### config.mk
export PLATFORM = ihp-sg13g2
export DESIGN_NAME = mux_rr_arbiter
export DESIGN_NICKNAME = d
export VERILOG_FILES = /design/src/rtl/mux_rr_arbiter.sv
export SDC_FILE = /design/constraint.sdc
export NUM_CORES = 1
export LEC_CHECK = 0
export BUFFER_PORTS_ARGS = -buffer_cell sg13g2_buf_2
export CAP_MARGIN = 20
export CORE_AREA = 20 20 83 86
export DETAILED_ROUTE_END_ITERATION = 10
export DIE_AREA = 0 0 103 106
export PLACE_DENSITY = 0.48
export SYNTH_ARGS = -nofsm -noshare
export SYNTH_HDL_FRONTEND = slang
export SYNTH_SLANG_ARGS = --single-unit
### constraint.sdc
create_clock -name clk -period 2.75 [get_ports clk]
set_input_delay 0.1375 -clock clk [delete_from_list [all_inputs] [get_ports clk]]
set_output_delay 0.1375 -clock clk [all_outputs]
set_load 0.01 [all_outputs]
### src/rtl/mux_rr_arbiter.sv
// Round-robin arbiter in front of the shared 4:1 4-bit mux: registered one-hot grant plus select.
// Define MUX_ARB_BURST_LIMIT_EN to compile in the MAX_BURST forced-rotation counter.
module mux_rr_arbiter #(
    parameter int MAX_BURST = 4
) (
    input  logic       clk,
    input  logic       reset,
    input  logic [3:0] req,
    output logic [3:0] grant,
    output logic [1:0] select,
    output logic       busy
);

    typedef enum logic {
        IDLE = 1'b0,
        OWN  = 1'b1
    } state_t;

    state_t      state, next_state;
    logic [3:0]  next_grant;
    logic [1:0]  next_select;
    logic [1:0]  last, next_last;
    logic [2:0]  pick;

`ifdef MUX_ARB_BURST_LIMIT_EN
    localparam int CW = (MAX_BURST > 1) ? $clog2(MAX_BURST) : 1;
    localparam logic [CW-1:0] CNT_MAX = CW'(MAX_BURST - 1);
    logic [CW-1:0] cnt, next_cnt;
`else
    localparam int unused_max_burst = MAX_BURST;
`endif

    // Returns {found, index}: first set bit of r scanning base+1, base+2, base+3, base.
    // Scanning from the farthest offset down lets the nearest hit overwrite the result.
    function automatic logic [2:0] rr_pick(input logic [3:0] r, input logic [1:0] base);
        logic [2:0] res;
        logic [1:0] idx;
        res = 3'b000;
        for (int i = 4; i >= 1; i--) begin
            idx = base + 2'(i);
            if (r[idx]) res = {1'b1, idx};
        end
        return res;
    endfunction

    always_comb begin
        next_state  = state;
        next_grant  = grant;
        next_select = select;
        next_last   = last;
        pick        = 3'b000;
`ifdef MUX_ARB_BURST_LIMIT_EN
        next_cnt    = cnt;
`endif
        case (state)
            IDLE: begin
                if (|req) pick = rr_pick(req, last);
            end
            OWN: begin
                if (!req[select]) begin
                    pick = rr_pick(req & ~(4'b0001 << select), select);
                    if (!pick[2]) begin
                        next_state = IDLE;
                        next_grant = 4'b0000;
                    end
`ifdef MUX_ARB_BURST_LIMIT_EN
                end else if (cnt == CNT_MAX) begin
                    // Owner is searched last, so it only wins again when alone.
                    pick = rr_pick(req, select);
                end else begin
                    next_cnt = cnt + CW'(1);
`endif
                end
            end
            default: begin
                next_state = IDLE;
                next_grant = 4'b0000;
            end
        endcase

        // Any successful search is a new grant, including a burst-limit re-grant.
        if (pick[2]) begin
            next_state  = OWN;
            next_grant  = 4'b0001 << pick[1:0];
            next_select = pick[1:0];
            next_last   = pick[1:0];
`ifdef MUX_ARB_BURST_LIMIT_EN
            next_cnt    = '0;
`endif
        end
    end

    always_ff @(posedge clk) begin
        if (reset) begin
            state  <= IDLE;
            grant  <= 4'b0000;
            select <= 2'd0;
            last   <= 2'd3;
`ifdef MUX_ARB_BURST_LIMIT_EN
            cnt    <= '0;
`endif
        end else begin
            state  <= next_state;
            grant  <= next_grant;
            select <= next_select;
            last   <= next_last;
`ifdef MUX_ARB_BURST_LIMIT_EN
            cnt    <= next_cnt;
`endif
        end
    end

    assign busy = |grant;

endmodule
==> results of run 1 <==
-- final timing paths --
| path | from | endpoint | slack, ns | cells past startpoint |
|---|---|---|---|---|
| worst max-delay path | select[0] | grant[0] | 1.42 | 7 |
| worst min-delay path | reset | select[0] | 0.13 | 2 |
| worst max register to register | select[0] | grant[0] | 1.42 | 7 |
| worst min register to register | grant[3] | grant[3] | 0.31 | 2 |
-- layer usage --
layer / routed length, um / vias up
Metal1: - / 343
Metal2: 1200 / 291
Metal3: 1140 / 11
Metal4: 24 / 0
Metal5: 0 / -
-- through the flow --
step | utilization (%) | instances | cell area [um^2] | setup WS (ns)
after detailed placement | 35.0 | 105 | 1320 | 1.43
after floorplan | - | 93 | 1240 | 1.63
after global placement | 35.0 | 105 | 1320 | 1.43
final | 35.9 | 109 | 1350 | 1.42
after CTS | 35.9 | 109 | 1350 | 1.42
after global routing | 35.9 | 109 | 1350 | 1.29
-- placed cells by master, fill, tap and decap left out, drive strengths merged --
master  instances
nor3            3
and3            1
nor2            6
and2            2
o21ai           6
a21oi          10
inv             7
nand3           1
nor2b           3
dfrbpq          9
buf            18
or3             1
nor4            1
mux2            1
or4             2
nand2          10
nand4           2
tiehi           9
or2             1
a221oi          4
nand2b          9
a22oi           1
a21o            2
-- logic make-up (layout without fill, tap and decap cells) --
logic type	Yosys count	count (layout)	share of synthesized area (%)
buf+inv	9	25	7.20
compound gates	23	23	20.8
other cells	1	9	0.613
flops	9	9	37.2
mux	1	1	1.53
simple gates	42	42	32.6
-- final cells by class --
cell class | instances | area (um^2)
fill | 265 | 2420
multi-input combinational | 66 | 651
sequential | 9 | 441
timing repair buffer | 15 | 131
tie | 9 | 65.3
inverter | 6 | 32.7
clock buffer | 3 | 27.2
clock inverter | 1 | 5.44
-- worst max-delay path, stage by stage, from the launching register on --
cell      delay, ns
dfrbpq_1       0.21
buf_1          0.16
nand2b_1       0.11
nand4_1        0.17
a221oi_1       0.26
nor2_2         0.11
nor2_2         0.10
a21o_1         0.11
-- flip-flops by register name, indices dropped and copies added, names as in the netlist --
register	flops
state	1
last	2
grant	4
select	2
-- report_power, final --
group	switching, mW	total (mW)	internal (mW)
Sequential	0.0115	0.209	0.197
Combinational	0.0516	0.0953	0.0436
Clock	0.0287	0.0516	0.0228
Total	0.0918	0.356	0.264
==> metrics, run 1 <==
status finished, final reports clean; Slew HR 91.2%; Worst-Margin Slew 0.221 ns; Root Buffer buf_2; drt drc 0; FMAX 752 MHz; Die W 103 um; Netlist Area Pre-Place 1180 um^2; DIE AREA 10900 um^2; largest net degree at the start of global routing 9; max-fanout violation count 0; n_taps 0; CTS Sinks 9; Lkg Pwr 153 nW; post-DP HPWL 1.88 mm; post-synthesis sequential area ratio 37.2%; CTS tree done; RSZ-0062 raised after global routing false; Area contributors post-synth dfrbpq_1, a21oi_1, nand2b_1, nand2_1, a221oi_1; drt first pass iters 4; Rows 16; H-tree levels 1; Nets 116; Hold Crit Class in -> reg; setup violators final 0; maximum VDD drop 1.70 mV; top-level I/O count 13; CP Class reg -> reg; Post-Route WL 2.36 mm; Synth Flop Type dfrbpq_1; Post-CTS Setup Repair Bufs 0; final clock skew 0.00578 ns; Core Area 3770 um^2; critical path startpoint category flip-flop; final-report hold violation count 0; Final GP Congestion 0.503; Post-synth top cells nand2_1, a21oi_1, dfrbpq_1, nand2b_1; period utilization 48.4%; Tot GR Track Use 3.23%; area grow syn2layout 14.2%; Synth warnings 1; Clock Latency Late Sink 0.16 ns; Final Critical Period 1.33 ns; syn avg cell area 13.9 um^2; maxcap violations 0; post-synthesis cell type count 27; Yosys top cell area share 37.2%; cell taking the most area after synthesis dfrbpq_1; post-cts sizing count 0; gr ovfl total 0; number of diodes 0; flops & latches, synth 9; Die H 106 um; Routed wire per std cell 21.7 um; number of DRC markers in iteration 0 28; GRT busiest layer Metal2; antenna violations before repair 0; cell area power density 263 nW/um^2; GR Util Metal2 8.37%; setup_tns 0 ns; Tot Pwr 0.356 mW; Final ANT Viol Nets 0; CP arrival 1.38 ns; hold_buf cts 0; critical path peak fanout 8; CP Data Required Time 2.80 ns; GRT Metal3 Usage 5.04%; first-pass GRT wire length 3.90 mm; clk slew on worst S/H paths 0.06 ns; CTS Buf Count 3; Vias 645; vias per cell 5.92; share of layout cells above drive strength 1 18.3%; Max Slew Vio Count 0; GRT Metal4 Usage 0%; critical path endpoint category flip-flop; initial core utilization 31.4%; Hold WS 0.133 ns; CTS max path bufs 2; Post-Syn Instances 85; count leader, synth nand2_1; vias in the first global route 669; port bufs 12
(Power assumes the default switching activity.)
==> inputs of run 2 (changes only) <==
--- a/config.mk
+++ b/config.mk
@@ -5,12 +5,13 @@
 export SDC_FILE = /design/constraint.sdc
 export NUM_CORES = 1
 export LEC_CHECK = 0
+export ABC_AREA = 1
 export BUFFER_PORTS_ARGS = -buffer_cell sg13g2_buf_2
 export CAP_MARGIN = 20
 export CORE_AREA = 20 20 83 86
 export DETAILED_ROUTE_END_ITERATION = 10
 export DIE_AREA = 0 0 103 106
-export PLACE_DENSITY = 0.48
+export PLACE_DENSITY = 0.57
 export SYNTH_ARGS = -nofsm -noshare
 export SYNTH_HDL_FRONTEND = slang
 export SYNTH_SLANG_ARGS = --single-unit
==> constraint.sdc (replaced) <==
create_clock -name clk -period 1.3 [get_ports clk]
set_input_delay 0.065 -clock clk [delete_from_list [all_inputs] [get_ports clk]]
set_output_delay 0.065 -clock clk [all_outputs]
set_load 0.01 [all_outputs]
==> run 2 against run 1 <==
Against the previous run:
- sequential power grew to 2.9 times the previous value
- power grew to 4.2 times the previous value
- critical path depth rose by 4
- sequential share of layout area shrank 6.2 points
- wire length is 10% higher
- largest cell class unchanged
==> metrics, run 2 <==
GRT busiest layer Metal2; most frequent cells in the layout nand2_1, nand2_2, buf_2; initial core utilization 40.3% (+8.9 points); Final GP Congestion 0.453 (-9.9%); Hold Crit Class in -> reg; largest net degree at the start of global routing 9 (unchanged); wl on Metal2 1.48 mm (+24%); clk slew on worst S/H paths 0.05 ns (about the same); Yosys top cell area share 29.0% (-8.3 points); Lkg Pwr 136 nW (-11%); R2R setup slack 0.12 ns (-1.30 ns); CTS tree done; Final Critical Period 1.18 ns (-0.146 ns); RSZ-0062 raised after global routing false; top flop regs grant: 4 flops, last: 2 flops, select: 2 flops; Reg power frac 40.0% (-19 points); Synth warnings 1 (unchanged); post-synthesis cell type count 20 (-26%); area grow syn2layout 10.8%; Post-Syn Instances 127 (+49%); antenna violations before repair 0 (unchanged); internal power 0.900 mW (+240%); Rows 16 (unchanged); final clock skew 0.00934 ns (+0.00356 ns); first-pass GRT wire length 4.56 mm (+17%); final-report hold violation count 0 (unchanged); hold_buf cts 0 (unchanged); flops & latches, synth 9 (unchanged); Routed wire per std cell 17.0 um (-22%); Clock Latency Late Sink 0.16 ns (about the same); Die H 106 um (unchanged); most common cell after layout, fill and taps aside nand2_1; drt drc 0 (unchanged); Worst-Margin Slew 0.149 ns (-0.0712 ns); status finished, final reports clean; H-tree levels 1 (unchanged); Netlist Area Pre-Place 1520 um^2 (+28%); slowest stage delay, CP 0.26 ns (about the same); Post-synth top cells nand2_1, nand2_2, inv_1, nand3_1, dfrbpq_1; Worst Hold Depth 2 (unchanged); CP arrival 1.22 ns (-0.16 ns); vias per cell 5.21 (-12%); setup violators final 0 (unchanged); hold_sp reset; post-DP HPWL 2.19 mm (+17%); maxcap violations 0 (unchanged); Buf/Inv on CP 2 (+1); maximum VDD drop 5.77 mV (+240%); count leader, synth nand2_1; CP max-delay cell dfrbpq_2; n_taps 0 (unchanged); setup_tns 0 ns (unchanged); part of the power in combinational logic 52.7% (+26 points); Root Buffer buf_2; share of layout cells above drive strength 1 33.3% (+15 points); period utilization 91.1% (+43 points); Slew HR 94.0% (+2.8 points); largest register by flop count grant; GRT Metal3 Usage 5.30% (+0.26 points); gr ovfl total 0 (unchanged); Setup crit start last[0]; Final ANT Viol Nets 0 (unchanged); GR Util Metal2 9.93% (+1.6 points); max-fanout violation count 0 (unchanged); CP Cell Sequence buf_2 > xnor2_1 > nor2_2 > nor2_2 > nand2_2 > nand2_2 > nand2_1 > nand3_1 > buf_1 > nand3_1 > a21oi_1; DR WL Metal4 43 um (+79%); syn avg cell area 12.0 um^2 (-14%); Worst Reg-to-Reg Cells 11 (+4); number of diodes 0 (unchanged); FMAX 844 MHz (+12%); CP Data Required Time 1.33 ns (-1.47 ns); Tot GR Track Use 3.63% (+0.40 points); Nets 160 (+38%); Worst R2R Start last[0]; port bufs 12 (unchanged); Area contributors post-synth dfrbpq_1, nand2_1, nand2_2, nand3_1, inv_1; Clock power frac 7.3% (-7.2 points); Worst path top cell family by delay simple AND/OR/NAND/NOR gates; drt first pass iters 4 (unchanged); Sw Ratio 40.3% (+14 points); CTS Buf Count 3 (unchanged); top-level I/O count 13 (unchanged); CP Class reg -> reg; Max Slew Vio Count 0 (unchanged); GRT Metal4 Usage 0% (unchanged); P_sw 0.607 mW (+560%); critical path peak fanout 8 (unchanged); cell taking the most area after synthesis dfrbpq_1; cell area power density 893 nW/um^2 (+240%); Core Area 3770 um^2 (unchanged); post-synthesis sequential area ratio 29.0% (-8.3 points); max reg flops 4 (unchanged); Die W 103 um (unchanged); critical path endpoint category flip-flop; critical path startpoint category flip-flop; CTS Sinks 9 (unchanged); R2R Path End grant[0]; Synth Flop Type dfrbpq_1; WL Metal3 1.08 mm (-5.9%); vias in the first global route 820 (+23%); Vias 797 (+24%); worst hold endpoint grant[0]; Post-Route WL 2.60 mm (+10%); DIE AREA 10900 um^2 (unchanged); CTS max path bufs 2 (unchanged); Tot Pwr 1.51 mW (+320%); number of DRC markers in iteration 0 28 (unchanged)
[run 2: cell types whose count changed after synthesis, sizes merged, moves of 3 or more]
cell,before,now
nor2,6,13
nand2b,9,1
a221oi,4,0
nand2,10,56
a21oi,10,6
nor3,3,0
nand3,1,12
inv,6,15
[run 2: worst max-delay path by stage]
stage               slack [ns]  depth (start not counted)         to
floorplan                 0.27                         10   grant[3]
global placement          0.02                         10  select[0]
detailed placement      -0.006                         10  select[0]
CTS                       0.06                         10  select[0]
global route             0.009                         12  select[0]
finish                    0.12                         11   grant[0]
[run 2: layout make-up]
cell class                 count  area (um^2)
inverter                      15         87.1
clock buffer                   3         27.2
sequential                     9          445
multi-input combinational    100          918
clock inverter                 1         5.44
fill                         250         2090
tie                            9         65.3
timing repair buffer          16          140
[run 2: repair_timing]
action,CTS,global route
setup endpoints to repair,1,3
setup buffers,0,1
resized for setup,1,2
pin swaps,0,1
[run 2: power groups by stage]
| stage | Sequential [mW] | Clock (mW) | Combinational (mW) |
|---|---|---|---|
| finish | 0.603 | 0.110 | 0.794 |
| CTS | 0.603 | 0.114 | 0.788 |
| global route | 0.616 | 0.124 | 0.894 |
| global placement | 0.603 | 0 | 0.786 |
| detailed placement | 0.607 | 0 | 0.785 |
| floorplan | 0.592 | 0 | 0.648 |
[run 2: routing by layer]
metal / part of all wire, % / up-vias
Metal5: 0 / -
Metal1: - / 444
Metal3: 41 / 8
Metal4: 1.7 / 0
Metal2: 57 / 345
[run 2: kinds of logic (layout without fill, tap and decap cells)]
family	after synthesis	count (layout)	synth area share (%)
AO/OA/AOI/OAI	10	10	6.67
XOR/XNOR	3	3	2.86
buffers and inverters	17	35	10.3
flip-flops	9	9	29.0
other	1	9	0.477
AND/OR/NAND/NOR	87	87	50.8
[run 2: stage by stage]
stage,hold slack (ns),setup slack (ns),instances,utilization (%),area [um^2]
2_1_floorplan,0.118,0.270,135,-,1580
3_3_place_gp,0.242,0.0205,148,43.5,1640
3_5_place_dp,0.239,-0.00590,148,43.5,1640
4_1_cts,0.0701,0.0635,152,44.4,1680
5_1_grt,0.0672,0.00917,153,44.7,1690
6_report,0.0766,0.116,153,44.7,1690
